`src/rtl/uart_pkg.sv`:
```
// Shared UART constants used by uart_rx, uart_tx and uart_rx_fifo.
//   UART_WIDTH           character width in bits
//   UART_FIFO_DEPTH_LOG2 default log2 depth of the receive buffer array
package uart_pkg;

  localparam int UART_WIDTH           = 8;
  localparam int UART_FIFO_DEPTH_LOG2 = 4;

endpackage

```
`src/rtl/uart_rx_fifo_mem.sv`:
```
// Simple dual-port RAM for the receive buffer: synchronous write, synchronous
// read with enable. The read register doubles as the FIFO output register,
// which is why it alone carries a reset; the array itself is never reset.
// Ports:
//   clk, rst        clock, asynchronous active-high reset (read register only)
//   we, waddr, wdata  write port
//   re, raddr       read enable and address
//   rdata           registered read data
module uart_rx_fifo_mem #(
  parameter int WIDTH  = 8,
  parameter int ADDR_W = 4
) (
  input  logic              clk,
  input  logic              rst,
  input  logic              we,
  input  logic [ADDR_W-1:0] waddr,
  input  logic [WIDTH-1:0]  wdata,
  input  logic              re,
  input  logic [ADDR_W-1:0] raddr,
  output logic [WIDTH-1:0]  rdata
);

  logic [WIDTH-1:0] mem [2**ADDR_W];

  always_ff @(posedge clk) begin
    if (we) mem[waddr] <= wdata;
  end

  // Read-first: a read and write of the same slot on one edge returns the
  // old contents, which is what a refill from a full array needs.
  always_ff @(posedge clk or posedge rst) begin
    if (rst) rdata <= '0;
    else if (re) rdata <= mem[raddr];
  end

endmodule

```
`src/rtl/uart_rx_fifo.sv`:
```
// Receive-side buffer behind uart_rx. Each rising edge of wr_stb stores one
// byte; bytes are presented first-word-fall-through from a registered output.
// Capacity is DEPTH bytes in the array plus one in the output register.
// Ports:
//   clk, rst      system clock, asynchronous active-high reset
//   wr_data       byte from uart_rx
//   wr_stb        uart_rx recv; one write per rising edge
//   rd_en         consumer pop request
//   rd_data       head byte, valid while rd_valid
//   rd_valid      output register holds a byte
//   full          array holds DEPTH bytes
//   level         bytes held, array plus output register
//   overrun       sticky dropped-byte flag, cleared by overrun_clr
module uart_rx_fifo
  import uart_pkg::*;
#(
  parameter int WIDTH      = UART_WIDTH,
  parameter int DEPTH_LOG2 = UART_FIFO_DEPTH_LOG2
) (
  input  logic                  clk,
  input  logic                  rst,
  input  logic [WIDTH-1:0]      wr_data,
  input  logic                  wr_stb,
  input  logic                  rd_en,
  output logic [WIDTH-1:0]      rd_data,
  output logic                  rd_valid,
  output logic                  full,
  output logic [DEPTH_LOG2:0]   level,
  output logic                  overrun,
  input  logic                  overrun_clr
);

  localparam int PW = DEPTH_LOG2 + 1;

  logic [PW-1:0] wr_ptr, rd_ptr, wr_ptr_nxt, rd_ptr_nxt, level_nxt;
  logic          wr_stb_q, wr_fire, empty, load, accept, drop;
  logic          rd_valid_nxt, full_nxt;

  always_comb begin
    empty        = (wr_ptr == rd_ptr);
    wr_fire      = wr_stb & ~wr_stb_q;
    load         = ~empty & (~rd_valid | rd_en);
    // A refill from a full array frees the slot the write lands in.
    accept       = wr_fire & (~full | load);
    drop         = wr_fire & ~accept;
    wr_ptr_nxt   = wr_ptr + {{(PW-1){1'b0}}, accept};
    rd_ptr_nxt   = rd_ptr + {{(PW-1){1'b0}}, load};
    rd_valid_nxt = load | (rd_valid & ~rd_en);
    full_nxt     = (wr_ptr_nxt[PW-1] != rd_ptr_nxt[PW-1]) &&
                   (wr_ptr_nxt[PW-2:0] == rd_ptr_nxt[PW-2:0]);
    level_nxt    = (wr_ptr_nxt - rd_ptr_nxt) + {{(PW-1){1'b0}}, rd_valid_nxt};
  end

  always_ff @(posedge clk or posedge rst) begin
    if (rst) begin
      wr_stb_q <= 1'b0;
      wr_ptr   <= '0;
      rd_ptr   <= '0;
      rd_valid <= 1'b0;
      full     <= 1'b0;
      level    <= '0;
      overrun  <= 1'b0;
    end else begin
      wr_stb_q <= wr_stb;
      wr_ptr   <= wr_ptr_nxt;
      rd_ptr   <= rd_ptr_nxt;
      rd_valid <= rd_valid_nxt;
      full     <= full_nxt;
      level    <= level_nxt;
      // Set has priority over clear.
      overrun  <= drop | (overrun & ~overrun_clr);
    end
  end

  uart_rx_fifo_mem #(
    .WIDTH  (WIDTH),
    .ADDR_W (DEPTH_LOG2)
  ) u_mem (
    .clk   (clk),
    .rst   (rst),
    .we    (accept),
    .waddr (wr_ptr[PW-2:0]),
    .wdata (wr_data),
    .re    (load),
    .raddr (rd_ptr[PW-2:0]),
    .rdata (rd_data)
  );

endmodule

```
`config.mk`:
```
export PLATFORM = asap7
export DESIGN_NAME = uart_rx_fifo
export DESIGN_NICKNAME = d
export VERILOG_FILES = /design/src/rtl/uart_pkg.sv /design/src/rtl/uart_rx_fifo_mem.sv /design/src/rtl/uart_rx_fifo.sv
export SDC_FILE = /design/constraint.sdc
export NUM_CORES = 1
export LEC_CHECK = 0
export BUFFER_PORTS_ARGS = -buffer_cell BUFx2_ASAP7_75t_R
export CAP_MARGIN = 20
export CORE_MARGIN = 2
export CORE_UTILIZATION = 35
export CORNER = BC
export DETAILED_ROUTE_END_ITERATION = 8
export GPL_ROUTABILITY_DRIVEN = 0
export GPL_TIMING_DRIVEN = 0
export REMOVE_ABC_BUFFERS = 1
export SETUP_SLACK_MARGIN = 50.0
export SLEW_MARGIN = 20
export SYNTH_ARGS = -nofsm -noshare
export SYNTH_HDL_FRONTEND = slang
export SYNTH_HIERARCHICAL = 1
export SYNTH_MINIMUM_KEEP_SIZE = 0
export SYNTH_SLANG_ARGS = --single-unit
```
`constraint.sdc`:
```
# times in ps, capacitances in fF
create_clock -name clk -period 390 [get_ports clk]
set_input_delay 19.5 -clock clk [delete_from_list [all_inputs] [get_ports clk]]
set_output_delay 19.5 -clock clk [all_outputs]
set_load 2 [all_outputs]
```
; ---- Yosys cells after proc, flatten, opt, wreduce, memory -nomap -nowiden
; Memory sizes are Yosys's and may differ from the RTL's. A register that Yosys moved wholly into a read port is not among the register bits.
; Cells that the tools add are included.
[totals]
reg_bits = 19
latchBits = 0
mem_bits_rw = 128
rom_bits = 0
in_bits = 13
out_inout_bits = 16
elab_cells = 35
n_memories = 1
[mem_list]
columns = name, words, word_bits, rd, rd_ports_with_merged_regs, wr, line_no
row1 = u_mem.mem, 16, 8, 1, 1, 1, uart_rx_fifo_mem.sv:23  ; logic [WIDTH-1:0] mem [2**ADDR_W];
[op_classes]
addsub = 4
mul = 0
n_div = 0
n_lt_le_gt_ge = 0
n_eq_ne = 3
n_shift = 0
n_mux = 2
n_bitwise = 17
reduce_logical = 1
[op_table]
columns = cell, count
row1 = 5-bit by 1-bit adder with 5-bit output, 3
row2 = 1-bit inverter, 7
row3 = 1-bit AND, 6
row4 = 5-bit == test, 1
row5 = 5-bit subtractor, 1
row6 = 4-bit == test, 1
row7 = 1-bit OR, 4
row8 = 1-bit two-way mux, 2
row9 = 1-bit logical AND, 1
row10 = 1-bit != test, 1

; ---- Longest topological paths before layout
; Gate-level depths: netlist of the first run.
[depth]
ltp_word = 8
mapped_depth = 14
ltp_nobuf = 11

; ---- By module
; The synthesis of the first run kept the hierarchy.
[modules_own_cells]
columns = module, n_inst, cells_each, area_each_um2, seq_area_each_um2
row1 = uart_rx_fifo_mem, 1, 705, 91.081, 40.357
row2 = uart_rx_fifo, 1, 133, 19.727, 7.203

; ---- Worst setup path after synthesis of the first run
; Ideal clock, no wire load.
[synth_path]
kind = register -> register
start = register rd_ptr[0]
end = register level[4]
setup_ps = 15.0
t_arrival_ps = 337.0
required_time_ps = 375.0
slack_ps = 37.9
path_stages_with_launch = 14
path_buffers = 2
synth_period_minus_slack_ps = 352.1
path_cell_list = DFFASRHQNx1 XOR2x2 OR5x1 BUFx6f AO21x1 AND3x1 BUFx2 XNOR2x2 AND2x2 FAx1 AO32x1 OR4x1 OA211x2 XNOR2x1
[synth_between]
elab_chain_cells = 8
word_cells_on_any_way = 10
cone_classes = add/sub (4) / eq/ne (1) / bitwise (5)
[synth_lines]
columns = element, line_no
row1 = "start, declared", uart_rx_fifo.sv:35  ; logic [PW-1:0] wr_ptr, rd_ptr, wr_ptr_nxt, rd_ptr_nxt, level_nxt;
row2 = "start signal, assigned", uart_rx_fifo.sv:66  ; rd_ptr <= rd_ptr_nxt;
row3 = 5-bit == test, uart_rx_fifo.sv:40  ; empty = (wr_ptr == rd_ptr);
row4 = 1-bit inverter, uart_rx_fifo.sv:42  ; load = ~empty & (~rd_valid | rd_en);
row5 = 1-bit AND, uart_rx_fifo.sv:42
row6 = 1-bit OR, uart_rx_fifo.sv:44  ; accept = wr_fire & (~full | load);
row7 = 1-bit AND, uart_rx_fifo.sv:44
row8 = via accept, uart_rx_fifo.sv:36  ; logic wr_stb_q, wr_fire, empty, load, accept, drop;
row9 = 5-bit by 1-bit adder with 5-bit output, uart_rx_fifo.sv:46  ; wr_ptr_nxt = wr_ptr + {{(PW-1){1'b0}}, accept};
row10 = via wr_ptr_nxt[0], uart_rx_fifo.sv:35
row11 = 5-bit subtractor, uart_rx_fifo.sv:51  ; level_nxt = (wr_ptr_nxt - rd_ptr_nxt) + {{(PW-1){1'b0}}, rd_valid_nxt};
row12 = 5-bit by 1-bit adder with 5-bit output, uart_rx_fifo.sv:51
row13 = via level_nxt[4], uart_rx_fifo.sv:35
row14 = "end signal, assigned", uart_rx_fifo.sv:69  ; level <= level_nxt;
row15 = "end, declared", uart_rx_fifo.sv:28  ; output logic [DEPTH_LOG2:0] level,
; The timed path passes the listed nets, and every way through them passes these cells.

; ---- Worst setup path in the final report of the first run
[layout_path]
start = register rd_ptr[2]
end = register level[3]
[layout_between]
elab_chain_cells = 8
word_cells_on_any_way = 10
cone_classes = add/sub (4) / eq/ne (1) / bitwise (5)
[layout_lines]
columns = element, line_no
row1 = 5-bit == test, uart_rx_fifo.sv:40
row2 = 1-bit inverter, uart_rx_fifo.sv:42
row3 = 1-bit AND, uart_rx_fifo.sv:42
row4 = 1-bit OR, uart_rx_fifo.sv:44
row5 = 1-bit AND, uart_rx_fifo.sv:44
row6 = 5-bit by 1-bit adder with 5-bit output, uart_rx_fifo.sv:46
row7 = via wr_ptr_nxt[1], uart_rx_fifo.sv:35
row8 = 5-bit subtractor, uart_rx_fifo.sv:51
row9 = 5-bit by 1-bit adder with 5-bit output, uart_rx_fifo.sv:51
row10 = via level_nxt[3], uart_rx_fifo.sv:35
; The timed path passes the listed nets, and every way through them passes these cells.

==> metrics.md, run 1 <==
| Metric | Value |
|---|---|
| RSZ-0062 raised after global routing | no |
| Status | completed |
| Worst-Margin Slew | 125 ps |
| Cells after Synth | 838 |
| I/O Buffers | 28 |
| Worst r2r path cells | 11 |
| R2R setup slack | 56 ps |
| Crit Reg-Reg Startpoint | rd_ptr[2] |
| Post-synthesis cell type count | 45 |
| Post-route ant nets | 0 |
| Min-delay worst type | input pin to register |
| Hold slack | 1.71 ps |
| Primary FF master, synth | DFFHQNx1 |
| DR WL M3 | between 1000 and 1500 um |
| Via count | 7268 |
| Hold EP | u_mem/mem[2][2] |
| Syn_area_per_cell | 0.132 sq um |
| Crit path required time | about 440 ps |
| Min-delay src | wr_data[2] |
| Largest net degree at the start of global routing | 50 |
| Chip width | 21.8 um |
| Hold depth | 3 |
| Worst-path fanout max | 8 |
| Clk Latency, worst-skew pair | roughly 66 ps |
| Clock-pin transition on the worst setup and hold timing paths | around 15 ps |
| M2 WL | 954 um |
| Cell with the most instances after synthesis | NAND2x1 |
| Startpoint class of the critical path | register |
| Drt first pass iters | 4 |
| Syn Std Cell Area | 111 sq um |
| Sequential area share after synthesis | between 40% and 50% |
| Slew Limit Fails | 0 |
| Worst Skew | 5.04 ps |
| DRC violations left | 0 |
| Post-Route WL | 2160 um |
| Vias/cell | 6.94 |
| Post-layout utilization of the core | 40.2% |
| Final #Nets | 920 |
| Max IR drop VDD | around 6.4 mV |
| Worst rel slew slack | between 60% and 70% |
| Sink Count | 155 |
| Max Cap Viol | 0 |
| Synthesized flop and latch total | between 150 and 200 |
| Filler-free cell count of the finished design | 1048 |
| Critical path class | register to register |
| Synth warn | 33 |
| Starting Density | 35.6% |
| Synth area leader | DFFHQNx1 |
| Leakage | between 0.07 and 0.08 uW |
| Clock root buffer | BUFx4 |
| DP HPWL | 1360 um |
| Core ar. | 311 sq um |
| RR Endpoint | level[3] |
| # setup viols final | 0 |
| Starting DRT DRC Count | about 150 |
| Share of the synthesized area in the top cell type | 33.7% |
| Placed cells | around 970 |
| Die Span Y | 21.8 um |
| CP endpoint kind | register |
| Die area | ~470 sq um |
| Final WS setup | 56.2 ps |
| Most frequent cells after synthesis | NAND2x1 (146), DFFHQNx1 (128), INVx1 (84) |
| IO Pins | 29 |
| Tmin final | 334 ps |
| Final hold vios | 0 |
| Tot GR Track Use | 5.49% |
| First-pass GRT wire length | 3360 um |
| CTS buffer count | 17 |
| Dpl ws | 0.771 ps |
| Synth async-reset ratio | between 15 and 20% |
| Peak Freq | approximately 3000 MHz |
| Share of cells above drive strength 1 | 34.7% |
| Total gr overflow | 0 |
| M4 wire len | roughly 110 um |
| Post-route clock period utilization | 85.6% |
| WL per Instance | 2.06 um |
| Antenna Cells | 0 |
| CP Data Arrival Time | 386 ps |
| Syn-to-layout area delta | 12.7% |
| CTS max path bufs | 2 |
| CTS H-tree depth | 4 |
| Area contributors post-synth | DFFHQNx1 (34%), NAND2x1 (12%), DFFASRHQNx1 (9.2%) |
| FP Rows | 65 |
| Power Dens Cells | 29900 nW/um^2 |
| Number of global-route vias before repair | 6461 |
| CTS tree | done |
[worst max-delay path, cell delays in order (launching register included)]
cell,delay [ps]
DFFASRHQNx1,48
XOR2x2,31
BUFx3,14
OA211x2,21
AO211x2,30
XNOR2x2,29
XNOR2x2,28
FAx1,29
INVx1,18
FAx1,22
XNOR2x2,29
XNOR2x2,20
[worst max-delay path by stage]
stage	end	startpoint	cells after the start	slack [ps]
4_1_cts	level[4]	rd_ptr[2]	11	50
2_1_floorplan	level[4]	rd_ptr[1]	9	-174
3_3_place_gp	level[4]	rd_ptr[1]	9	-251
5_1_grt	level[3]	wr_ptr[0]	11	51
6_report	level[3]	rd_ptr[2]	11	56
3_5_place_dp	level[3]	wr_ptr[1]	11	0.8
[cell type report]
cell class | instances | area [sq um]
clock buffers | 20 | 4.68
fillers | 1484 | 186
well taps | 130 | 3.79
repair buffers | 81 | 6.68
flip-flops and latches | 155 | 47.6
multi-input cells | 534 | 54.1
inverters | 89 | 4.05
tie cells | 27 | 1.18
clock inverters | 12 | 2.86
[cells by family after synthesis]
family,after synthesis,synth area share [%]
and+or+nand+nor,275,22.6
AOI/OAI and AO/OA,232,22.1
DFF,155,42.9
buffers and inverters,147,8.34
xor gates and xnor gates,24,3.51
adders and majority gates,3,0.487
other,2,0.0789
[what timing repair did]
item | 4_1_cts | 5_1_grt
hold endpoints to repair | 154 | 0
setup endpoints to repair | 83 | 10
hold buffers | 36 | 0
gates resized for setup | 4 | 3
setup buffers | 9 | 6
pin swaps | 2 | 5
[per-stage QoR]
stage / power (uW) / TNS [ps] / area [sq um]
6_report: 3740 / 0 / 125
5_1_grt: 3860 / 0 / 125
4_1_cts: 3720 / 0 / 124
3_5_place_dp: 3010 / 0 / 113
3_3_place_gp: 3040 / -3234 / 112
2_1_floorplan: 2840 / -1814 / 107
[power breakdown]
| group | switching, uW | internal, uW | total (uW) | leakage, uW |
|---|---|---|---|---|
| Clock | 297 | 377 | 673 | 0.00592 |
| Sequential | 189 | 1110 | 1300 | 0.0216 |
| Combinational | 809 | 961 | 1770 | 0.0471 |
[sequential cells by signal, indices dropped and copies added, names as in the netlist]
signal,flops
u_mem/mem,128
u_mem/rdata,8
level,5
rd_ptr,5
wr_ptr,5
full,1
overrun,1
rd_valid,1
wr_stb_q,1
[cell usage in the layout, fill, tap and decap left out, types with 3 or more instances in the layout]
cell         synthesis  routed
AND4x1               5       5
BUFx24               0       3
TIEHIx1              2      27
INVx2                4       5
OR5x1                9       8
DFFHQNx1           128     128
CKINVDCx8            0       3
OR3x1               11      11
INVx1               84      82
OA21x2              81      81
AND2x2              20      20
NOR2x1              56      56
BUFx10               0      16
XNOR2x2             15      15
BUFx3               21      14
DFFASRHQNx1         27      27
AO33x2               7       7
OA211x2             56      56
XOR2x2               6       6
OR2x2                3       3
BUFx2               26      64
AND3x1              11       8
OR4x1                8       8
NAND2x1            146     146
AO21x1              74      74
[per-layer routing]
| metal | up-vias | GRT usage [%] | part of all wire, % |
|---|---|---|---|
| M1 | 2882 | - | - |
| M5 | 0 | 1.44 | 2.1 |
| M2 | 4060 | 12.9 | 44 |
| M6 | 0 | 0 | 0 |
| M4 | 42 | 1.29 | 5.0 |
| M7 | - | 0 | 0 |
| M3 | 284 | 11.0 | 49 |
No activity file was read; power rests on OpenSTA's default activity.
==> inputs of run 2 (changes only) <==
--- a/config.mk
+++ b/config.mk
@@ -13,7 +13,6 @@
 export DETAILED_ROUTE_END_ITERATION = 8
 export GPL_ROUTABILITY_DRIVEN = 0
 export GPL_TIMING_DRIVEN = 0
-export REMOVE_ABC_BUFFERS = 1
 export SETUP_SLACK_MARGIN = 50.0
 export SLEW_MARGIN = 20
 export SYNTH_ARGS = -nofsm -noshare
==> run 2 against run 1 <==
Compared with the run above: wire length is 29% higher; first-iteration DRC count is 21% higher; non-clock buffer count is 53 higher; fmax is 1.8% higher; clock power is 6.2% lower; worst hold slack better by 2.3 ps; critical path depth is 2 higher; cell count is 5.1% higher.
==> metrics.md, run 2 (synthesized netlist as in run 1, its figures left out) <==
| Metric | Value |
|---|---|
| Status | completed |
| Crit path launch | wr_ptr[3] |
| Critical Path End | level[4] |
| Crit Reg-Reg Startpoint | wr_ptr[3] |
| Clock root buffer | BUFx4 |
| Number of global-route vias before repair | 6788 (+5.1%) |
| R2R setup slack | 62 ps (+6 ps) |
| FP Rows | 65 (unchanged) |
| Tmin final | 328 ps (-5.79 ps) |
| Slew Limit Fails | 0 (unchanged) |
| CTS max path bufs | 2 (unchanged) |
| IO Pins | 29 (unchanged) |
| DR WL M3 | 1320 um (+26%) |
| Final hold vios | 0 (unchanged) |
| Worst-path fanout max | 3 (-5) |
| Max Cap Viol | 0 (unchanged) |
| Vias/cell | 7.21 (+3.9%) |
| RR Endpoint | level[4] |
| Startpoint class of the critical path | register |
| Sink Count | 155 (unchanged) |
| Die Span Y | 21.8 um (unchanged) |
| Power Total | 3830 uW (+2.4%) |
| Share of cells above drive strength 1 | 37.7% (+2.9 points) |
| CTS tree | done |
| Post-route clock period utilization | 84.1% (-1.5 points) |
| Hold slack | 4.01 ps (+2.29 ps) |
| Register Area | 47.6 sq um (unchanged) |
| Sum Neg Setup Slack | 0 ps (unchanged) |
| CTS buffer count | 17 (unchanged) |
| DRC violations left | 0 (unchanged) |
| Total gr overflow | 0 (unchanged) |
| Fin area | 129 sq um (+3.3%) |
| WL per Instance | 2.53 um (+23%) |
| Max IR drop VDD | 6.88 mV (+7.8%) |
| Chip width | 21.8 um (unchanged) |
| Syn-to-layout area delta | 16.4% |
| Post-Route WL | 2790 um (+29%) |
| Max reg flops | 128 (unchanged) |
| Commonest non-fill, non-tap cells in the layout | NAND2x1 (146), DFFHQNx1 (128), INVx1 (84) |
| RSZ-0062 raised after global routing | no |
| Crit path required time | 439 ps (-3 ps) |
| First-pass GRT wire length | 4080 um (+21%) |
| Starting Density | 35.6% (unchanged) |
| CP Data Arrival Time | 377 ps (-9 ps) |
| Drt first pass iters | 4 (unchanged) |
| Post-route ant nets | 0 (unchanged) |
| Antenna Cells | 0 (unchanged) |
| Max layer used | M5 |
| Commonest non-fill, non-tap cell in the layout | NAND2x1 |
| M4 wire len | 256 um (+140%) |
| M2 WL | 1150 um (+21%) |
| Largest net degree at the start of global routing | 20 (-60%) |
| Clock-pin transition on the worst setup and hold timing paths | 14 ps (about the same) |
| Final #Nets | 973 (+5.8%) |
| Core ar. | 311 sq um (unchanged) |
| Leakage | 0.0787 uW (+5.5%) |
| # setup viols final | 0 (unchanged) |
| Worst-Margin Slew | 119 ps (-5.59 ps) |
| Tot GR Track Use | 6.99% (+1.5 points) |
| DP HPWL | 1920 um (+41%) |
| Largest Register | u_mem/mem |
| Fillcell total | 1499 (+1.0%) |
| Largest regs | u_mem/mem x128, u_mem/rdata x8 |
| CP endpoint kind | register |
| Power Dens Cells | 29700 nW/um^2 (-0.86%) |
| Worst rel slew slack | 62.7% (+1.7 points) |
| Clk Latency, worst-skew pair | 65 ps (about the same) |
| Worst r2r path cells | 13 (+2) |
| Starting DRT DRC Count | 180 (+21%) |
| Multi-input gate area | 54.0 sq um (-0.19%) |
| Critical path class | register to register |
| Peak Freq | 3050 MHz (+1.8%) |
| Via count | 7936 (+9.2%) |
| Min-delay worst type | input pin to register |
| I/O Buffers | 28 (unchanged) |
| Post-layout utilization of the core | 41.5% (+1.3 points) |
| Worst Skew | 5.02 ps (-0.0171 ps) |
| Cell area after placement | 118 sq um (+4.1%) |
| Die area | 475 sq um (unchanged) |
| CTS H-tree depth | 4 (unchanged) |
## run 2: cell count changes in the layout (fill, tap and decap cells not counted), sizes merged
cell,delta
BUF,+51
CKINVDC,+1
INV,+1
## run 2: repair_timing
item,in CTS,in global routing
setup buffers,14,4
hold buffers,30,0
hold endpoints to repair,75,0
resized for setup,1,0
cloned,0,0
pin swaps,5,7
setup endpoints to repair,2,2
## run 2: routing by layer
metal | vias up | global-route usage, %
M1 | 2987 | -
M2 | 4443 | 17.4
M3 | 464 | 13.4
M4 | 42 | 1.57
M5 | 0 | 1.63
M6 | 0 | 0
M7 | - | 0
## run 2: power breakdown
part	switching (uW)	internal, uW
Combinational	877	1020
Sequential	194	1110
Clock	314	317
Total	1380	2440
## run 2: area by class of cell
| class | count | share of cell area, % |
|---|---|---|
| flip-flops and latches | 155 | 36.9 |
| clock buffers | 18 | 2.95 |
| repair buffers | 76 | 4.50 |
| well taps | 130 | 2.94 |
| plain buffers | 58 | 4.13 |
| clock inverters | 14 | 2.73 |
| inverters | 89 | 3.10 |
| multi-input cells | 534 | 41.9 |
| tie cells | 27 | 0.916 |
## run 2: how the worst min path moves through the flow
stage	startpoint	endpoint	slack, ps	cells after the start
4_1_cts	wr_data[6]	u_mem/mem[3][6]	2	4
6_report	wr_data[6]	u_mem/mem[13][6]	4	4
3_5_place_dp	wr_stb	wr_stb_q	25	1
3_3_place_gp	wr_stb	wr_stb_q	25	1
2_1_floorplan	wr_stb	wr_stb_q	10	0
5_1_grt	wr_data[6]	u_mem/mem[15][6]	1	4
## run 2: metrics by stage
step | std cells | setup WS (ps)
final | 1101 | 62.0
after global routing | 1101 | 55.5
after CTS | 1097 | 52.8
after detailed placement | 1021 | 29.7
after global placement | 1021 | 30.3
after floorplan | 863 | 47.5
## run 2: critical path: stages (launching register included)
cell	delay, ps
DFFASRHQNx1	49
XOR2x2	25
OR5x1	31
BUFx6f	14
AO21x1	16
AND3x1	15
BUFx6f	13
XNOR2x2	23
AND2x4	16
FAx1	18
AO32x1	28
OR4x1	24
OA211x2	29
XNOR2x1	9
==> inputs of run 3 (changes only) <==
==> constraint.sdc (replaced) <==
# times in ps, capacitances in fF
create_clock -name clk -period 290 [get_ports clk]
set_input_delay 14.5 -clock clk [delete_from_list [all_inputs] [get_ports clk]]
set_output_delay 14.5 -clock clk [all_outputs]
set_load 2 [all_outputs]
==> run 3 against run 2 <==
Compared with the run above: the flow now finishes with violations (setup timing); clock power rose by 40%; sequential power rose by 35%; die area is the same; fmax decreased by 0.71%; total power is 39% higher; utilization rose by 2.6 points; worst hold slack lost 1.3 ps; sequential cell count unchanged; sequential share of layout area decreased by 2.1 points; clock-buffer cell count increased by 5; via count increased by 1.1%; critical endpoint unchanged.
==> metrics.md, run 3 (synthesized netlist as in run 1, its figures left out) <==
| Metric | Value |
|---|---|
| CP endpoint kind | register |
| Drt first pass iters | 5 (+1) |
| Critical path buffers and inverters | 2 (unchanged) |
| Clock root buffer | BUFx4 |
| RR Endpoint | level[4] |
| Critical path class | register to register |
| Multi-input gate area | 55.8 sq um (+3.3%) |
| I/O Buffers | 28 (unchanged) |
| Clock-pin transition on the worst setup and hold timing paths | 15 ps (about the same) |
| # setup viols final | 47 (+47) |
| Largest net degree at the start of global routing | 20 (unchanged) |
| Cell chain of the critical path | XOR2x2 > OR5x1 > BUFx6f > AO21x1 > AND3x1 > BUFx6f > XNOR2x2 > AND2x4 > FAx1 > AO32x1 > OR4x1 > OA211x2 > XNOR2x1 |
| Min-delay src | wr_data[2] |
| WL per Instance | 2.42 um (-4.4%) |
| Failing checks | setup timing |
| Clk Latency, worst-skew pair | 64 ps (about the same) |
| Post-route clock period utilization | 114% (+30 points) |
| Crit Reg-Reg Startpoint | wr_ptr[2] |
| Commonest non-fill, non-tap cell in the layout | NAND2x1 |
| Hold EP | u_mem/mem[3][2] |
| Crit path required time | 339 ps (-100 ps) |
| CP Data Arrival Time | 379 ps (+2 ps) |
| CTS max path bufs | 2 (unchanged) |
| Largest regs | u_mem/mem x128, u_mem/rdata x8 |
| FP Rows | 65 (unchanged) |
| Hold depth | 4 (unchanged) |
| Vias/cell | 7.02 (-2.6%) |
| Worst rel slew slack | 62.5% (-0.23 points) |
| Power Total | 5320 uW (+39%) |
| Status | complete, but fails checks |
| DRC violations left | 0 (unchanged) |
| DP HPWL | 1900 um (-0.93%) |
| IO Pins | 29 (unchanged) |
| Commonest non-fill, non-tap cells in the layout | NAND2x1 (130), DFFHQNx1 (128), BUFx2 (83) |
| CTS H-tree depth | 4 (unchanged) |
| DR WL M3 | 1330 um (+0.98%) |
| Final hold vios | 0 (unchanged) |
| Starting Density | 35.6% (unchanged) |
| R2R setup slack | -40 ps (-102 ps) |
| Number of global-route vias before repair | 7151 (+5.3%) |
| Chip width | 21.8 um (unchanged) |
| Worst-path fanout max | 3 (unchanged) |
| Startpoint class of the critical path | register |
| Fillcell total | 1521 (+1.5%) |
| Crit-path slowest cell | DFFASRHQNx1 |
| Worst r2r path cells | 13 (unchanged) |
| Max layer used | M5 |
| CP max stage delay | 45 ps (-4 ps) |
| Tmin final | 330 ps (+2.34 ps) |
| Starting DRT DRC Count | 179 (-0.56%) |
| Cell area after placement | 121 sq um (+3.1%) |
| Die Span Y | 21.8 um (unchanged) |
| Final #Nets | 1015 (+4.3%) |
| CTS tree | done |
| Top cell by count, worst path | BUFx6f |
| Min-delay worst type | input pin to register |
| Share of cells above drive strength 1 | 42.9% (+5.2 points) |
| Tot GR Track Use | 7.00% (about the same) |
| Worst-Margin Slew | 120 ps (+0.738 ps) |
| Max IR drop VDD | 9.49 mV (+38%) |
| RSZ-0062 raised after global routing | yes |
| Worst path top cell family by delay | simple AND/OR/NAND/NOR gates |
| Fin area | 137 sq um (+6.2%) |
| Syn-to-layout area delta | 23.5% |
| Final WS setup | -40.3 ps (-102 ps) |
| Worst Skew | 4.36 ps (-0.662 ps) |
| Dpl ws | -70.2 ps (-99.9 ps) |
| Total gr overflow | 0 (unchanged) |
| Via count | 8026 (+1.1%) |
| Leakage | 0.0928 uW (+18%) |
| Post-Route WL | 2770 um (-0.72%) |
| M4 wire len | 280 um (+9.4%) |
| Antenna Cells | 0 (unchanged) |
| Max Cap Viol | 0 (unchanged) |
| Core ar. | 311 sq um (unchanged) |
| Slew Limit Fails | 0 (unchanged) |
| CTS buffer count | 17 (unchanged) |
| Peak Freq | 3030 MHz (-0.71%) |
| Register Area | 47.6 sq um (unchanged) |
| M2 WL | 1120 um (-2.6%) |
| Post-route ant nets | 0 (unchanged) |
| Largest Register | u_mem/mem |
| First-pass GRT wire length | 4130 um (+1.2%) |
| Sink Count | 155 (unchanged) |
| Die area | 475 sq um (unchanged) |
| Max reg flops | 128 (unchanged) |
| Power Dens Cells | 38900 nW/um^2 (+31%) |
[run 3: cell types whose count changed in the layout (fill, tap and decap cells not counted), sizes merged]
| cell | delta |
|---|---|
| NAND2 | +1 |
| CKINVDC | -5 |
| BUF | +46 |
[run 3: layout make-up]
| type | instances | area share, % |
|---|---|---|
| multi-input combinational | 535 | 40.7 |
| sequential | 155 | 34.7 |
| timing repair buffer | 117 | 7.37 |
| buffer | 58 | 5.74 |
| clock buffer | 23 | 3.63 |
| inverter | 89 | 2.95 |
| tap | 130 | 2.77 |
| clock inverter | 9 | 1.19 |
| tie | 27 | 0.863 |
[run 3: worst max-delay path by stage]
stage | start | endpoint | slack (ps) | cells past startpoint
after global placement | rd_ptr[0] | level[4] | -70 | 13
final | wr_ptr[2] | level[4] | -40 | 13
after floorplan | wr_ptr[2] | level[4] | -51 | 13
after CTS | wr_ptr[2] | level[4] | -41 | 13
after global routing | wr_ptr[1] | level[3] | -49 | 14
after detailed placement | rd_ptr[0] | level[4] | -70 | 13
[run 3: timing repair]
item                                   CTS  global route
pin swaps                               24            14
setup endpoints to repair              141           141
cloned                                   6             0
hold buffers                            38             0
resized for setup                       33             2
setup buffers                           34            12
endpoints found under the hold margin   79             0
[run 3: report_power, final]
group          internal (uW)  switching (uW)  leakage (uW)  total (uW)
logic                   1450            1230        0.0655        2670
registers               1490             271        0.0216        1760
clock network            515             372       0.00567         886
total                   3450            1870        0.0928        5320
[run 3: metrics by stage]
step | util [%] | std cells | hold slack [ps] | TNS, ps
after floorplan | - | 863 | 4.53 | -200
after global placement | 39.1 | 1021 | 19.8 | -1651
after detailed placement | 39.1 | 1021 | 20.0 | -1658
after CTS | 43.7 | 1131 | 0.940 | -283
after global routing | 44.0 | 1143 | 0.900 | -799
final | 44.0 | 1143 | 2.68 | -431
[run 3: per-layer routing]
layer / track usage (%) / vias to the layer above
M1: - / 3072
M2: 16.6 / 4543
M3: 13.8 / 386
M4: 2.37 / 25
M5: 1.14 / 0
M6: 0 / 0
M7: 0 / -
[run 3: tightest hold or removal path: stages]
cell and delay (ps):
BUFx2 10, BUFx2 15, BUFx2 21, AO21x1 17
